### src/rtl/utils_pkg.sv
// Shared types and helpers for the systolic array feeder.
// The feeder FSM states and the drain-length rule live here so every file uses the same encoding.
package utils_pkg;

   typedef enum logic [1:0] {
      IDLE   = 2'd0,
      LOAD   = 2'd1,
      STREAM = 2'd2,
      DRAIN  = 2'd3
   } feeder_state_e;

   // Cycles for the last injected value to cross the full array diagonal.
   function automatic int drain_len(input int w, input int h);
      return w + h - 1;
   endfunction

endpackage

### src/rtl/skew_delay_line.sv
// Per-row shift register that builds the diagonal skew on the array's left edge.
// DEPTH=0 is a pure wire so row 0 sees only the shared input stage.
module skew_delay_line #(
   parameter int DEPTH = 1,
   parameter int WIDTH = 8
) (
   input  logic             clk,
   input  logic             rst,
   input  logic [WIDTH-1:0] din,
   output logic [WIDTH-1:0] dout
);

   generate
      if (DEPTH == 0) begin : g_bypass
         logic unused_ctrl;
         assign unused_ctrl = clk ^ rst;
         assign dout        = din;
      end else begin : g_pipe
         logic [WIDTH-1:0] pipe_reg [DEPTH];

         always_ff @(posedge clk) begin
            if (rst) begin
               for (int i = 0; i < DEPTH; i++) pipe_reg[i] <= '0;
            end else begin
               pipe_reg[0] <= din;
               for (int i = 1; i < DEPTH; i++) pipe_reg[i] <= pipe_reg[i-1];
            end
         end

         assign dout = pipe_reg[DEPTH-1];
      end
   endgenerate

endmodule

### src/rtl/systolic_array_feeder.sv
// Input-side sequencer for one PE-array tile job: weight load, skewed activations, drain, pop.
// Optional macro FEEDER_STALL_CNT_EN adds o_stall_cnt counting input-starved cycles.
module systolic_array_feeder
   import utils_pkg::*;
#(
   parameter int PE_ARRAY_W     = 4,
   parameter int PE_ARRAY_H     = 4,
   parameter int IN_DATA_WIDTH  = 8,
   parameter int OUT_DATA_WIDTH = 24,
   parameter int MAX_VEC        = 256
) (
   input  logic                              clk,
   input  logic                              rst,
   input  logic                              i_start,
   input  logic [$clog2(MAX_VEC+1)-1:0]      i_num_vec,
   input  logic                              i_w_vld,
   output logic                              o_w_rdy,
   input  logic [IN_DATA_WIDTH-1:0]          i_w_data    [PE_ARRAY_W],
   input  logic                              i_a_vld,
   output logic                              o_a_rdy,
   input  logic [IN_DATA_WIDTH-1:0]          i_a_data    [PE_ARRAY_H],
   output logic [PE_ARRAY_W-1:0]             o_load_vld,
   output logic [$clog2(PE_ARRAY_H)-1:0]     o_load_id   [PE_ARRAY_W],
   output logic [IN_DATA_WIDTH-1:0]          o_load_data [PE_ARRAY_W],
   output logic [PE_ARRAY_W-1:0]             o_pop_vld,
   output logic [OUT_DATA_WIDTH-1:0]         o_up_data   [PE_ARRAY_W],
   output logic [IN_DATA_WIDTH-1:0]          o_left_data [PE_ARRAY_H],
   output logic                              o_busy,
`ifdef FEEDER_STALL_CNT_EN
   output logic [31:0]                       o_stall_cnt,
`endif
   output logic                              o_done
);

   localparam int VEC_W     = $clog2(MAX_VEC + 1);
   localparam int ID_W      = $clog2(PE_ARRAY_H);
   localparam int DRAIN_LEN = drain_len(PE_ARRAY_W, PE_ARRAY_H);
   localparam int DCNT_W    = $clog2(DRAIN_LEN + 1);

   localparam logic [ID_W-1:0]   LAST_ROW   = ID_W'(PE_ARRAY_H - 1);
   localparam logic [DCNT_W-1:0] DRAIN_LAST = DCNT_W'(DRAIN_LEN);

   feeder_state_e state_reg, state_next;

   logic [VEC_W-1:0]  k_reg;
   logic [VEC_W-1:0]  vec_cnt_reg;
   logic [ID_W-1:0]   row_cnt_reg;
   logic [DCNT_W-1:0] drain_cnt_reg;

   logic w_rdy, a_rdy, pop;
   logic w_hs, a_hs, start_acc;

   logic                     load_vld_reg;
   logic [ID_W-1:0]          load_id_reg;
   logic [IN_DATA_WIDTH-1:0] load_data_reg [PE_ARRAY_W];
   logic [IN_DATA_WIDTH-1:0] a_stage_reg   [PE_ARRAY_H];

   assign w_hs      = w_rdy & i_w_vld;
   assign a_hs      = a_rdy & i_a_vld;
   assign start_acc = (state_reg == IDLE) & i_start;

   always_ff @(posedge clk) begin
      if (rst) state_reg <= IDLE;
      else     state_reg <= state_next;
   end

   always_comb begin
      state_next = state_reg;
      w_rdy      = 1'b0;
      a_rdy      = 1'b0;
      pop        = 1'b0;
      case (state_reg)
         IDLE: begin
            if (i_start) state_next = LOAD;
         end
         LOAD: begin
            w_rdy = 1'b1;
            if (i_w_vld && row_cnt_reg == LAST_ROW)
               state_next = (k_reg != '0) ? STREAM : DRAIN;
         end
         STREAM: begin
            a_rdy = (vec_cnt_reg < k_reg);
            // Leave on the edge that accepts the K-th vector so the drain starts right behind it.
            if (vec_cnt_reg == k_reg ||
                (a_rdy && i_a_vld && (vec_cnt_reg + VEC_W'(1)) == k_reg))
               state_next = DRAIN;
         end
         DRAIN: begin
            if (drain_cnt_reg == DRAIN_LAST) begin
               pop        = 1'b1;
               state_next = IDLE;
            end
         end
         default: state_next = IDLE;
      endcase
   end

   always_ff @(posedge clk) begin
      if (rst) begin
         k_reg         <= '0;
         vec_cnt_reg   <= '0;
         row_cnt_reg   <= '0;
         drain_cnt_reg <= '0;
      end else begin
         if (start_acc) begin
            k_reg       <= i_num_vec;
            vec_cnt_reg <= '0;
            row_cnt_reg <= '0;
         end
         if (w_hs && row_cnt_reg != LAST_ROW) row_cnt_reg <= row_cnt_reg + ID_W'(1);
         if (a_hs && vec_cnt_reg != k_reg)    vec_cnt_reg <= vec_cnt_reg + VEC_W'(1);
         if (state_reg != DRAIN)              drain_cnt_reg <= '0;
         else if (drain_cnt_reg != DRAIN_LAST) drain_cnt_reg <= drain_cnt_reg + DCNT_W'(1);
      end
   end

   // Weight beats are re-registered so the array sees one clean beat per accepted row.
   always_ff @(posedge clk) begin
      if (rst) begin
         load_vld_reg <= 1'b0;
         load_id_reg  <= '0;
         for (int j = 0; j < PE_ARRAY_W; j++) load_data_reg[j] <= '0;
      end else begin
         load_vld_reg <= w_hs;
         load_id_reg  <= w_hs ? row_cnt_reg : '0;
         for (int j = 0; j < PE_ARRAY_W; j++)
            load_data_reg[j] <= w_hs ? i_w_data[j] : '0;
      end
   end

   always_ff @(posedge clk) begin
      if (rst) begin
         for (int i = 0; i < PE_ARRAY_H; i++) a_stage_reg[i] <= '0;
      end else begin
         for (int i = 0; i < PE_ARRAY_H; i++)
            a_stage_reg[i] <= a_hs ? i_a_data[i] : '0;
      end
   end

   genvar gi;
   generate
      for (gi = 0; gi < PE_ARRAY_W; gi++) begin : g_col
         assign o_load_id[gi]   = load_id_reg;
         assign o_load_data[gi] = load_data_reg[gi];
         assign o_up_data[gi]   = '0;
      end
      for (gi = 0; gi < PE_ARRAY_H; gi++) begin : g_row
         skew_delay_line #(
            .DEPTH (gi),
            .WIDTH (IN_DATA_WIDTH)
         ) u_skew (
            .clk  (clk),
            .rst  (rst),
            .din  (a_stage_reg[gi]),
            .dout (o_left_data[gi])
         );
      end
   endgenerate

   assign o_load_vld = {PE_ARRAY_W{load_vld_reg}};
   assign o_pop_vld  = {PE_ARRAY_W{pop}};
   assign o_w_rdy    = w_rdy;
   assign o_a_rdy    = a_rdy;
   assign o_busy     = (state_reg != IDLE);
   assign o_done     = pop;

`ifdef FEEDER_STALL_CNT_EN
   logic [31:0] stall_cnt_reg;
   logic        stall_evt;

   assign stall_evt = ((state_reg == LOAD) & ~i_w_vld) | (a_rdy & ~i_a_vld);

   always_ff @(posedge clk) begin
      if (rst)                                  stall_cnt_reg <= '0;
      else if (start_acc)                       stall_cnt_reg <= '0;
      else if (stall_evt && stall_cnt_reg != '1) stall_cnt_reg <= stall_cnt_reg + 32'd1;
   end

   assign o_stall_cnt = stall_cnt_reg;
`endif

endmodule

### config.mk
export PLATFORM = ihp-sg13g2
export DESIGN_NAME = systolic_array_feeder
export DESIGN_NICKNAME = d
export VERILOG_FILES = /design/src/rtl/utils_pkg.sv /design/src/rtl/skew_delay_line.sv /design/src/rtl/systolic_array_feeder.sv
export SDC_FILE = /design/constraint.sdc
export NUM_CORES = 1
export LEC_CHECK = 0
export ABC_AREA = 1
export BUFFER_PORTS_ARGS = -buffer_cell sg13g2_buf_4
export CAP_MARGIN = 25
export CORE_MARGIN = 20
export CORE_UTILIZATION = 35
export DETAILED_ROUTE_END_ITERATION = 16
export SYNTH_ARGS = -nofsm -noshare
export SYNTH_HDL_FRONTEND = slang
export SYNTH_SLANG_ARGS = --single-unit
### constraint.sdc
create_clock -name clk -period 1.4 [get_ports clk]
set_input_delay 0.21 -clock clk [delete_from_list [all_inputs] [get_ports clk]]
set_output_delay 0.21 -clock clk [all_outputs]
set_load 0.02 [all_outputs]
Word-level counts from Yosys, hierarchy flattened
Memory sizes are Yosys's and may differ from the RTL's.
Cells that the tools add are included.
{ "totals": {"register_bits": 28, "ramBits": 112, "input_bits": 78, "out_inout_bits": 180, "elab_cells": 103, "memories": 5} }
{ "op_classes": {"n_addsub": 3, "order_cmp": 1, "eq_ne": 15, "muxes": 40, "bitwise_logic": 17, "reduce_logical": 15} }
{ "memory_table": {"columns": ["memory", "words", "width", "read_ports", "rd_clocked_by_memory_dff", "wr", "line", "rtl"], "rows": [
  ["a_stage_reg", 4, 8, 4, 0, 4, "systolic_array_feeder.sv:56", "logic [IN_DATA_WIDTH-1:0] a_stage_reg [PE_ARRAY_H];"],
  ["load_data_reg", 4, 8, 4, 0, 4, "systolic_array_feeder.sv:55", "logic [IN_DATA_WIDTH-1:0] load_data_reg [PE_ARRAY_W];"],
  ["g_row[3].u_skew.g_pipe.pipe_reg", 3, 8, 3, 0, 3, "skew_delay_line.sv:19", "logic [WIDTH-1:0] pipe_reg [DEPTH];"],
  ["g_row[2].u_skew.g_pipe.pipe_reg", 2, 8, 2, 0, 2, "skew_delay_line.sv:19", null],
  ["g_row[1].u_skew.g_pipe.pipe_reg", 1, 8, 1, 0, 1, "skew_delay_line.sv:19", null]
]} }
{ "op_table": {"columns": ["op", "n"], "rows": [
  ["2-to-1 mux 8 bit", 22],
  ["equality test 9 bit", 2],
  ["2-to-1 mux 9 bit", 2],
  ["OR 1 bit", 13],
  ["2-to-1 mux 2 bit", 6],
  ["!= test 2 bit, second input constant", 6],
  ["adder 9 x 1 -> 9 bit, second input constant", 1],
  ["less-than comparator 9 bit", 1],
  ["2-to-1 mux 1 bit", 9],
  ["!= test 9 bit", 1],
  ["nonzero test 9 bit", 1],
  ["case mux 2 bit (4 select lines)", 1],
  ["OR reduction 8 bit", 1],
  ["equality test 2 bit, second input constant", 3],
  ["nonzero test 2 bit", 3],
  ["logical AND 1 bit", 5],
  ["AND reduction 4 bit", 1],
  ["OR reduction 2 bit", 2],
  ["adder 3 x 1 -> 3 bit, second input constant", 1],
  ["bitwise AND 1 bit", 3],
  ["equality test 3 bit, second input constant", 1],
  ["!= test 3 bit, second input constant", 1],
  ["adder 2 x 1 -> 2 bit, second input constant", 1],
  ["equality test 2 x 1 -> 1 bit, second input constant", 1],
  ["3 further kinds", 3]
]} }

Depth between registers and ports, before layout
Gate-level depths: netlist of run 1.
{ "depth": {"ltp_word": 6, "mapped_depth": 15, "mapped_depth_nobuf": 14} }

Modules after synthesis
A second synthesis of run 1 with hierarchy kept.
{ "unflattened": {"cells_unflattened": 655, "area_unflattened_um2": 11187.6} }
{ "by_module_without_submodules": {"columns": ["mod", "instances", "cells_per_inst", "area_per_inst_um2", "seq_area_each_um2"], "rows": [
  ["systolic_array_feeder", 1, 480, 7740.2, 4507.0],
  ["skew_delay_line (g_row[3].u_skew)", 1, 84, 1754.5, 1175.7],
  ["skew_delay_line (g_row[2].u_skew)", 1, 58, 1134.0, 783.8],
  ["skew_delay_line (g_row[1].u_skew)", 1, 25, 500.8, 391.9],
  ["skew_delay_line (g_row[0].u_skew)", 1, 8, 58.1, 0.0]
]} }

Worst setup path before layout of run 1
No wires, ideal clock.
{ "synth_path": {"kind": "reg2reg", "start": "register vec_cnt_reg[1]", "end": "register state_reg[0]", "setup_time_ns": 0.120, "arrival_time_ns": 1.274, "required_time_ns": 1.280, "slack_ns": 0.006, "stages_incl_launch_ff": 14, "path_buffers": 0, "synth_period_minus_slack_ns": 1.394, "cell_sequence": "dfrbpq_1 > nand2_2 > nor3_2 > nand4_1 > nor2_2 > nor2_1 > nor2_1 > nand2_1 > nor2_1 > nand2_1 > nand2_2 > nand2_2 > nand2_2 > nor2b_2"} }
{ "synth_between": {"elab_chain_cells": 6, "elab_cells_between_ends": 9, "classes_between": "add/sub: 1; order compare: 1; eq/ne: 3; reduce/logical: 4"} }
{ "synth_lines": {"columns": ["element", "line", "rtl"], "rows": [
  ["start, declared", "systolic_array_feeder.sv:46", "logic [VEC_W-1:0] vec_cnt_reg;"],
  ["start signal, assigned", "systolic_array_feeder.sv:111", "if (a_hs && vec_cnt_reg != k_reg) vec_cnt_reg <= vec_cnt_reg + VEC_W'(1);"],
  ["adder 9 x 1 -> 9 bit / less-than comparator 9 bit (equally long branches)", "systolic_array_feeder.sv:85, systolic_array_feeder.sv:82", null],
  ["equality test 9 bit / logical AND 1 bit (equally long branches)", "systolic_array_feeder.sv:85", "(a_rdy && i_a_vld && (vec_cnt_reg + VEC_W'(1)) == k_reg))"],
  ["logical AND 1 bit", "systolic_array_feeder.sv:85", null],
  ["logical OR 1 bit *", "systolic_array_feeder.sv:84", "if (vec_cnt_reg == k_reg ||"],
  ["!= test 2 bit (no source line) *", null, null],
  ["AND reduction 4 bit (no source line) *", null, null],
  ["end signal, assigned", "systolic_array_feeder.sv:64", "else state_reg <= state_next;"],
  ["end, declared", "systolic_array_feeder.sv:43", "feeder_state_e state_reg, state_next;"]
]} }
Every way passes the cells marked *; elsewhere a longest branch is shown, timed or not.
A chain may end at the register's enable or synchronous reset.

Final worst setup path of run 1
{ "layout_path": {"start": "register vec_cnt_reg[2]", "end": "output port o_a_rdy"} }
{ "layout_between": {"elab_chain_cells": 2} }
{ "layout_lines": {"columns": ["element", "line", "rtl"], "rows": [
  ["less-than comparator 9 bit", "systolic_array_feeder.sv:82", "a_rdy = (vec_cnt_reg < k_reg);"],
  ["2-to-1 mux 1 bit", "systolic_array_feeder.sv:72", "case (state_reg)"],
  ["end, declared", "systolic_array_feeder.sv:20", "output logic o_a_rdy,"]
]} }
Every way passes these cells.

==> metrics.csv, run 1 <==
stage;metric;value;unit
global_routing;grt_overflow;0;
sta;worst_slack;-0.215;ns
floorplanning;top_level_ports;258;
hold_path;holdCritStartpoint;i_num_vec[2];
hold_path;min_to;k_reg[2]$_SDFFE_PP0P_;
setup_path;cp_data_arrival_time;1.40;ns
setup_path;cp-start-kind;flop;
clocking;clock_path_buffers;3;
power_and_ir_drop;power-per-cell-area;722;nW/um^2
synth;yosysMostFrequentCell;buf_1;
hold_path;hp-class;input port to flop;
synth;synth_area;10700;um^2
detailed_routing;drtIter0Drc;162;
global_routing;grt_max_degree;17;
setup_path;cpMaxStageDelayCell;dfrbpq_2;
cells_and_area;diodes;0;
setup_path;worstReg2RegStart;vec_cnt_reg[2]$_SDFFE_PP0P_;
detailed_routing;remaining_drc_errors;0;
power_and_ir_drop;p_total;12400;uW
synth;synth_commonest_cells;buf_1 (142), dfrbpq_1 (140), nor2b_1 (118), inv_1 (35);
setup_path;path_common_cell;nand2_1;
synth;synth_area_leaders;dfrbpq_1 (64%), nor2b_1 (10%), buf_1 (9.6%);
detailed_routing;ant_nets;0;
floorplanning;tap_cells;0;
synth;syn_inst;603;
sta;rsz0062_at_grt;true;
sta;drv_slew;0;
sta;holdWs;0.0145;ns
clocking;cts_sinks;140;
floorplanning;coreArea;29600;um^2
placed_design;gp_congestion;0.589;
floorplanning;dieWidth;215;um
setup_path;reg2reg_to;vec_cnt_reg[1]$_SDFFE_PP0P_;
placed_design;numPortBuffers;161;
detailed_routing;routed_via_density;4.22;
global_routing;track_usage;0.0684;
clocking;clkTransAtPathRegs;0.03;ns
setup_path;cpPeakStageDelay;0.19;ns
status;status;finished, violations left;
power_and_ir_drop;ir_drop;16.9;mV
placed_design;dp_hpwl;17800;um
sta;finalSetupViolations;42;
setup_path;r2r_cells;16;
cells_and_area;drive_gt1_frac;0.255;
clocking;ctsHtreeMaxLevel;5;
synth;synth_top_area_cell;dfrbpq_1;
setup_path;cp-end-kind;output port;
setup_path;worst_ep_required_time;1.19;ns
global_routing;antenna_found_initial;0;
sta;fmax;619;MHz
setup_path;path_buf_inv;3;
clocking;cts-root-buf;buf_8;
floorplanning;fp.dieH;215;um
clocking;numCtsBuffers;49;
clocking;clk_latency;0.37;ns
cells_and_area;largest_register_ffs;48;
hold_path;holdPathStages;3;
detailed_routing;drtPass1Iterations;4;
synth;synth.ff_latch_count;140;
setup_path;rrSetupSlack;-0.09;ns
global_routing;grt_pass1_wl;34500;um
global_routing;grt_pass1_vias;4718;
sta;period_share;1.15;
sta;max-slew-margin-rel;0.907;
job;maxCapViolCount;0;
sta;fin_crit;1.61;ns
synth;synth_top_area_frac;0.641;
synth;avgSynthCellArea;17.7;um^2
synth;synth_sequential_area_ratio;0.641;
floorplanning;dieArea;46100;um^2
sta;tightest_slew;0.233;ns
cells_and_area;fin_nets;1109;
cells_and_area;fill_cells;1524;
power_and_ir_drop;p_leak;0.934;uW
detailed_routing;routed-via-count;4391;
cells_and_area;layout-area-overhead-vs-synth;60.1;%
setup_path;critPathKind;flop to output port;
synth;yosysUniqueCellTypes;26;
detailed_routing;wl_per_cell;22.9;um
setup_path;path_cells;buf_2, xnor2_1, nand3_1, nand2_1, nand2_1, nand2_1, nand2_1, nand2_2, a21oi_2, and2_2, buf_8, buf_8;
floorplanning;start_util;0.361;
synth;yosys_warnings;2;
sta;hold_viol_final;0;
sta;fin_skew;0.00760;ns
setup_path;critical-path-top-delay-family;simple AND/OR/NAND/NOR gates;
clocking;cts_tree;built;
setup_path;path_max_fanout;2;
synth;ys.flop_type;dfrbpq_1;
floorplanning;num_rows;45;
detailed_routing;wl;23900;um
status;violations;fanout limit, setup timing;
sta;drv_fanout;1;
tightest hold or removal path, stage by stage:
cell     delay (ns)
buf_4          0.06
inv_1          0.03
a21oi_1        0.05
cells in the final DEF, fill, tap and decap left out, drive strengths merged, types with 25 or more instances in the layout:
master,n
dfrbpq,140
tielo,96
nand3,25
buf,270
tiehi,140
dlygate4sd3,68
nand2,35
nor2b,119
a21oi,32
inv,47
nor2,29
power by group:
part	switching, uW	total, uW	internal [uW]
combinational	844	1640	798
clock	1420	4830	3410
sequential	109	5890	5790
timing repair:
action                                  4_1_cts  5_1_grt
hold buffers                                 66        2
hold endpoints to repair                     66        2
pin swaps                                     6        8
endpoints found under the setup margin       10       63
gates cloned                                  0        0
resized for setup                            22       26
setup buffers                                17        6
kinds of logic (layout without fill, tap and decap cells):
| logic type | count (synthesis) | after routing | share of synthesized area |
|---|---|---|---|
| DFF | 140 | 140 | 0.641 |
| buffers and inverters | 181 | 385 | 0.118 |
| xor gates and xnor gates | 16 | 16 | 0.0217 |
| other | 2 | 236 | 0.00136 |
| AOI/OAI and AO/OA | 45 | 45 | 0.0392 |
| and+or+nand+nor | 219 | 219 | 0.178 |
metal layers:
metal / GRT usage / vias to the layer above / routed length, um
Metal5: 0 / - / 0
Metal3: 0.0991 / 28 / 9320
Metal4: 0.000677 / 0 / 145
Metal2: 0.183 / 1861 / 14400
Metal1: - / 2502 / -
worst max-delay path by stage:
stage / from / to / slack, ns / cells past startpoint
after floorplan: vec_cnt_reg[1]$_SDFFE_PP0P_ / state_reg[0]$_SDFFE_PP0P_ / 0.006 / 13
after global placement: vec_cnt_reg[0]$_SDFFE_PP0P_ / vec_cnt_reg[1]$_SDFFE_PP0P_ / -0.04 / 15
after detailed placement: vec_cnt_reg[2]$_SDFFE_PP0P_ / vec_cnt_reg[1]$_SDFFE_PP0P_ / -0.03 / 15
after CTS: vec_cnt_reg[2]$_SDFFE_PP0P_ / o_a_rdy / -0.21 / 12
after global routing: vec_cnt_reg[2]$_SDFFE_PP0P_ / o_a_rdy / -0.32 / 12
final: vec_cnt_reg[2]$_SDFFE_PP0P_ / o_a_rdy / -0.21 / 12
layout make-up:
| class | count | area (um^2) | share of cell area |
|---|---|---|---|
| timing repair buffer | 289 | 4140 | 0.242 |
| inverter | 35 | 194 | 0.0113 |
| clock inverter | 12 | 65.3 | 0.00382 |
| clock buffer | 49 | 1500 | 0.0879 |
| sequential | 140 | 6870 | 0.401 |
| multi-input combinational | 280 | 2640 | 0.154 |
| tie | 236 | 1710 | 0.100 |
stage by stage:
step	setup TNS (ns)	cell area (um^2)	utilization	worst slack, ns	std cells
finish	-2.08	17100	0.578	-0.215	1041
global route	-6.44	17100	0.578	-0.316	1041
CTS	-1.36	16900	0.570	-0.208	1037
detailed placement	-0.0716	14100	0.474	-0.0345	899
global placement	-0.0795	14100	0.474	-0.0428	899
floorplan	0	12400	-	0.00616	837
No activity file was read; power rests on OpenSTA's default activity.
==> inputs of run 2 (changes only) <==
--- a/config.mk
+++ b/config.mk
@@ -13,4 +13,5 @@
 export DETAILED_ROUTE_END_ITERATION = 16
 export SYNTH_ARGS = -nofsm -noshare
 export SYNTH_HDL_FRONTEND = slang
+export SYNTH_HIERARCHICAL = 1
 export SYNTH_SLANG_ARGS = --single-unit
==> run 2 against run 1 <==
Net effect:
- the run still ends with fanout limit, setup timing unresolved
- routed wire length up 0.96%
- synthesized cell count up 8.6%
- utilization down 1.5 points
- setup slack better by 0.093 ns
- clock skew down 0.0019 ns
- flip-flop and latch count unchanged
- sequential power about the same
- global-route usage down 0.16 points
- area after synthesis up 4.6%
- combinational power up 6%
- critical path depth down 2
- fmax up 6.1%
==> metrics.csv, run 2 <==
stage;metric;value;unit
status;status;finished, violations left;
status;violations;fanout limit, setup timing;
floorplanning;top_level_ports;258;
sta;fin_crit;1.52;ns
clocking;cts_sinks;140;
cells_and_area;fin_nets;1154;
sta;fin_skew;0.00571;ns
clocking;ctsHtreeMaxLevel;5;
placed_design;dp_hpwl;18200;um
detailed_routing;ant_nets;0;
clocking;clkTransAtPathRegs;0.03;ns
synth;synth_area;11200;um^2
synth;avgSynthCellArea;17.1;um^2
sta;period_share;1.09;
sta;max-slew-margin-rel;0.911;
setup_path;worst_ep_required_time;1.19;ns
synth;yosysUniqueCellTypes;28;
placed_design;gp_congestion;0.585;
setup_path;critPathKind;flop to output port;
clocking;cts_tree;built;
cells_and_area;largest_register_ffs;48;
cells_and_area;drive_gt1_frac;0.279;
hold_path;holdPathStages;3;
cells_and_area;diodes;0;
sta;tightest_slew;0.223;ns
clocking;clock_path_buffers;3;
synth;synth_top_area_cell;dfrbpq_1;
setup_path;rrSetupSlack;-0.02;ns
floorplanning;coreArea;31000;um^2
global_routing;antenna_found_initial;0;
sta;worst_slack;-0.122;ns
synth;ys.flop_type;dfrbpq_1;
floorplanning;dieArea;47900;um^2
synth;yosysMostFrequentCell;buf_1;
cells_and_area;final_util;0.563;
sta;drv_fanout;1;
sta;finalSetupViolations;4;
floorplanning;dieWidth;219;um
setup_path;cp_data_arrival_time;1.31;ns
setup_path;cp-end-kind;output port;
global_routing;grt_pass1_wl;35500;um
placed_design;numPortBuffers;161;
floorplanning;start_util;0.360;
power_and_ir_drop;p_total;12500;uW
cells_and_area;final_common_cell;buf_4;
synth;synth_sequential_area_ratio;0.613;
detailed_routing;wl_per_cell;22.2;um
floorplanning;fp.dieH;219;um
job;maxCapViolCount;0;
hold_path;hp-class;input port to flop;
synth;synth_area_leaders;dfrbpq_1 (61%), buf_1 (9.3%), nor2b_1 (5.6%);
sta;fmax;657;MHz
detailed_routing;remaining_drc_errors;0;
floorplanning;tap_cells;0;
clocking;cts-root-buf;buf_8;
global_routing;grt_overflow;0;
detailed_routing;drtIter0Drc;149;
setup_path;worstReg2RegStart;vec_cnt_reg[4]$_SDFFE_PP0P_;
cells_and_area;layout-area-overhead-vs-synth;56.1;%
detailed_routing;wl;24100;um
cells_and_area;fill_cells;1647;
sta;drv_slew;0;
floorplanning;num_rows;46;
synth;synth.ff_latch_count;140;
power_and_ir_drop;power-per-cell-area;713;nW/um^2
setup_path;r2r_cells;16;
sta;hold_viol_final;0;
synth;syn_inst;655;
setup_path;path_max_fanout;3;
power_and_ir_drop;p_leak;1.00;uW
placed_design;dpl_cell_area;14300;um^2
global_routing;grt_pass1_vias;4934;
cells_and_area;final_cell_mix;buf_4 (161), tiehi (140), dfrbpq_1 (134);
sta;holdWs;0.0585;ns
hold_path;min_to;k_reg[1]$_SDFFE_PP0P_;
sta;rsz0062_at_grt;true;
hold_path;holdCritStartpoint;i_num_vec[1];
detailed_routing;routed_via_density;4.19;
setup_path;reg2reg_to;vec_cnt_reg[8]$_SDFFE_PP0P_;
global_routing;track_usage;0.0668;
global_routing;grt_max_degree;17;
detailed_routing;drtPass1Iterations;4;
setup_path;cp-start-kind;flop;
detailed_routing;routed-via-count;4552;
power_and_ir_drop;ir_drop;7.85;mV
cells_and_area;final_area;17500;um^2
synth;synth_top_area_frac;0.613;
clocking;clk_latency;0.36;ns
clocking;numCtsBuffers;49;
synth;yosys_warnings;8;
synth;synth_commonest_cells;buf_1 (144), dfrbpq_1 (140), inv_1 (78), nor2b_1 (69), nor2_1 (44);
==> run 2: layout make-up <==
type	count	area [um^2]	share of cell area
clock buffer	49	1500	0.0861
clock inverter	12	65.3	0.00374
sequential	140	6870	0.393
tie	236	1710	0.0981
timing repair buffer	292	4190	0.240
multi-input combinational	278	2690	0.154
inverter	79	439	0.0251
==> run 2: cells by family (layout without fill, tap and decap cells) <==
kind of cell	count (synthesis)	in the layout	synth area share
AND/OR/NAND/NOR	214	214	0.169
other	5	236	0.00324
XOR/XNOR	18	18	0.0234
buffers and inverters	232	432	0.153
flip-flops	140	140	0.613
AO/OA/AOI/OAI	46	46	0.0383
==> run 2: stage by stage <==
step | setup TNS, ns | instances | setup WS [ns]
detailed placement | -0.0242 | 942 | -0.0172
finish | -0.160 | 1086 | -0.122
global route | -3.92 | 1086 | -0.246
global placement | -0.0432 | 942 | -0.0200
CTS | -0.250 | 1079 | -0.141
floorplan | 0 | 886 | 0.00453
==> run 2: routing by layer <==
layer | GRT usage | vias to the layer above | wire (um)
Metal5 | 0 | - | 20
Metal4 | 0.000737 | 3 | 458
Metal3 | 0.111 | 70 | 10800
Metal2 | 0.161 | 1889 | 12800
Metal1 | - | 2590 | -
==> run 2: report_power, final <==
| part | switching [uW] | internal [uW] |
|---|---|---|
| Combinational | 883 | 853 |
| Sequential | 106 | 5790 |
| Clock | 1420 | 3410 |
| Total | 2410 | 10000 |
==> run 2: how the worst max path moves through the flow <==
| stage | startpoint | end | cells after the start |
|---|---|---|---|
| floorplan | vec_cnt_reg[1]$_SDFFE_PP0P_ | state_reg[0]$_SDFFE_PP0P_ | 13 |
| global placement | vec_cnt_reg[1]$_SDFFE_PP0P_ | state_reg[0]$_SDFFE_PP0P_ | 14 |
| detailed placement | vec_cnt_reg[2]$_SDFFE_PP0P_ | vec_cnt_reg[4]$_SDFFE_PP0P_ | 14 |
| CTS | vec_cnt_reg[2]$_SDFFE_PP0P_ | o_a_rdy | 11 |
| global route | vec_cnt_reg[2]$_SDFFE_PP0P_ | o_a_rdy | 11 |
| finish | k_reg[3]$_SDFFE_PP0P_ | o_a_rdy | 10 |
==> run 2: worst max-delay path, stage by stage (launching register included) <==
cell and delay (ns):
dfrbpq_1 0.20, xnor2_1 0.12, nor2b_2 0.15, nand2_2 0.06
nand2_2 0.03, nand2_2 0.04, nand2_2 0.04, a21oi_2 0.05
and2_1 0.10, buf_8 0.09, buf_16 0.07
==> run 2: timing repair <==
action,in CTS,in global routing
setup buffers,11,7
gates resized for setup,24,42
hold endpoints to repair,66,0
hold buffers,65,0
setup endpoints to repair,4,48
pin swaps,9,12
==> inputs of run 3 (changes only) <==
==> constraint.sdc (replaced) <==
create_clock -name clk -period 1.6 [get_ports clk]
set_input_delay 0.24 -clock clk [delete_from_list [all_inputs] [get_ports clk]]
set_output_delay 0.24 -clock clk [all_outputs]
set_load 0.02 [all_outputs]
==> run 3 against run 2 <==
Net effect:
- the flow still finishes with violations (fanout limit, setup timing)
- final area fell by 3.0%
- critical path depth fell by 1
- non-clock buffer count decreased by 25
- first-iteration DRC count grew 12%
- cell count is 2.3% lower
- sequential power is 12% lower
- largest cell class unchanged
- highest routed layer is now Metal4
- utilization shrank 1.7 points
- sequential share of layout area is 1.3 points higher
- register-to-register slack improved by 0.14 ns
==> metrics.csv, run 3 (synthesis gave the netlist of run 2 again) <==
stage;metric;value;unit
sta;fin_skew;0.0159;ns
job;maxCapViolCount;0;
setup_path;cp_data_arrival_time;1.37;ns
power_and_ir_drop;power-per-cell-area;637;nW/um^2
sta;tightest_slew;0.223;ns
sta;rsz0062_at_grt;true;
global_routing;grt_pass1_vias;4654;
hold_path;hp-class;input port to flop;
detailed_routing;wl_per_cell;22.4;um
placed_design;dp_hpwl;18000;um
detailed_routing;ant_nets;0;
setup_path;cp-end-kind;output port;
placed_design;gp_congestion;0.582;
cells_and_area;final_common_cell;buf_4;
power_and_ir_drop;power_frac_comb;0.130;
clocking;clock_path_buffers;3;
detailed_routing;routed_via_density;4.20;
detailed_routing;metal4WireLength;245;um
clocking;ctsHtreeMaxLevel;5;
power_and_ir_drop;clockPowerShare;0.391;
detailed_routing;drtPass1Iterations;4;
setup_path;rrSetupSlack;0.12;ns
setup_path;path_cells;xnor2_1, inv_1, nor2_1, nand2_2, nand2_2, a21oi_2, and2_2, buf_8, buf_8;
placed_design;numPortBuffers;161;
setup_path;worstReg2RegStart;k_reg[4]$_SDFFE_PP0P_;
cells_and_area;largest_register_ffs;48;
floorplanning;top_level_ports;258;
clocking;clkTransAtPathRegs;0.03;ns
global_routing;grt_overflow;0;
setup_path;reg2reg_to;state_reg[0]$_SDFFE_PP0P_;
power_and_ir_drop;p_leak;1.02;uW
floorplanning;start_util;0.360;
hold_path;holdPathStages;2;
global_routing;antenna_found_initial;0;
floorplanning;fp.dieH;219;um
floorplanning;dieWidth;219;um
detailed_routing;wl_metal2;12800;um
setup_path;cp-start-kind;flop;
sta;hold_viol_final;0;
sta;drv_fanout;1;
detailed_routing;remaining_drc_errors;0;
power_and_ir_drop;seqPwrFrac;0.479;
placed_design;pre_cts_ws;0.156;ns
cells_and_area;drive_gt1_frac;0.274;
placed_design;dp_cells;929;
floorplanning;coreArea;31000;um^2
power_and_ir_drop;ir_drop;13.0;mV
sta;finalSetupViolations;1;
clocking;cts_tree;built;
global_routing;grt_pass1_wl;33400;um
global_routing;grt_max_degree;17;
setup_path;cpPeakStageDelay;0.26;ns
sta;worst_slack;-0.0127;ns
setup_path;path_max_fanout;5;
cells_and_area;final_area;16900;um^2
power_and_ir_drop;p_sw;2100;uW
sta;tns;-0.0127;ns
clocking;cts_sinks;140;
floorplanning;tap_cells;0;
sta;fin_crit;1.61;ns
floorplanning;dieArea;47900;um^2
clocking;clk_latency;0.38;ns
hold_path;min_to;a_stage_reg[3][2]$_SDFF_PP0_;
power_and_ir_drop;p_int;8700;uW
cells_and_area;diodes;0;
clocking;numCtsBuffers;49;
setup_path;worst_ep_required_time;1.36;ns
status;violations;fanout limit, setup timing;
sta;fmax;620;MHz
hold_path;holdCritStartpoint;i_a_data[2];
sta;max-slew-margin-rel;0.911;
detailed_routing;routed-via-count;4454;
power_and_ir_drop;p_sw_frac;0.194;
status;status;finished, violations left;
setup_path;critPathKind;flop to output port;
sta;holdWs;0.0238;ns
floorplanning;num_rows;46;
setup_path;cpMaxStageDelayCell;dfrbpq_1;
detailed_routing;drtIter0Drc;167;
sta;period_share;1.01;
detailed_routing;wl;23700;um
global_routing;track_usage;0.0628;
sta;drv_slew;0;
placed_design;dpl_cell_area;14200;um^2
detailed_routing;wl_metal3;10700;um
cells_and_area;stdcell_count;1061;
cells_and_area;fin_nets;1129;
cells_and_area;layout-area-overhead-vs-synth;51.4;%
clocking;cts-root-buf;buf_8;
cells_and_area;final_cell_mix;buf_4 (163), tiehi (140), dfrbpq_1 (130);
setup_path;r2r_cells;17;
[run 3: how the worst max path moves through the flow]
| stage | slack [ns] | cells past startpoint | from | endpoint |
|---|---|---|---|---|
| finish | -0.01 | 9 | k_reg[6]$_SDFFE_PP0P_ | o_a_rdy |
| global route | -0.09 | 9 | k_reg[6]$_SDFFE_PP0P_ | o_a_rdy |
| CTS | 0.003 | 9 | k_reg[6]$_SDFFE_PP0P_ | o_a_rdy |
| detailed placement | 0.16 | 13 | vec_cnt_reg[2]$_SDFFE_PP0P_ | a_stage_reg[1][5]$_SDFF_PP0_ |
| global placement | 0.20 | 14 | vec_cnt_reg[1]$_SDFFE_PP0P_ | state_reg[0]$_SDFFE_PP0P_ |
| floorplan | 0.20 | 13 | vec_cnt_reg[1]$_SDFFE_PP0P_ | state_reg[0]$_SDFFE_PP0P_ |
[run 3: cell type report]
| class | instances | area (um^2) |
|---|---|---|
| Clock buffer | 49 | 1500 |
| Clock inverter | 12 | 65.3 |
| Fill cell | 1653 | 14100 |
| Inverter | 79 | 446 |
| Multi-Input combinational cell | 278 | 2640 |
| Sequential cell | 140 | 6880 |
| Tie cell | 236 | 1710 |
| Timing Repair Buffer | 267 | 3700 |
[run 3: critical path, delay by kind of cell, from the launching register on]
family / cells / cell delay [ns]
xor gates and xnor gates: 1 / 0.14
DFF: 1 / 0.26
and+or+nand+nor: 4 / 0.34
AOI/OAI and AO/OA: 1 / 0.06
buffers and inverters: 3 / 0.21
[run 3: timing repair]
action                     4_1_cts  5_1_grt
setup endpoints to repair        1       38
setup buffers                   19        8
pin swaps                        5        8
hold buffers                    14       36
hold endpoints to repair        14       36
gates resized for setup         16       31
[run 3: per-layer routing]
layer / global-route usage / part of all wire / vias up
Metal1: - / - / 2544
Metal2: 0.148 / 0.54 / 1874
Metal3: 0.106 / 0.45 / 36
Metal4: 0.00110 / 0.010 / 0
Metal5: 0 / 0 / -
[run 3: through the flow]
| stage | total power (uW) | util |
|---|---|---|
| CTS | 10700 | 0.521 |
| finish | 10800 | 0.546 |
| detailed placement | 6330 | 0.457 |
| floorplan | 5960 | - |
| global placement | 6320 | 0.457 |
| global route | 11200 | 0.546 |
[run 3: power by group through the flow]
stage,Sequential [uW],Combinational [uW],Clock (uW)
6_report,5170,1410,4220
5_1_grt,5180,1550,4480
4_1_cts,5160,1240,4300
3_5_place_dp,5190,1140,0
3_3_place_gp,5190,1130,0
2_1_floorplan,5190,761,0
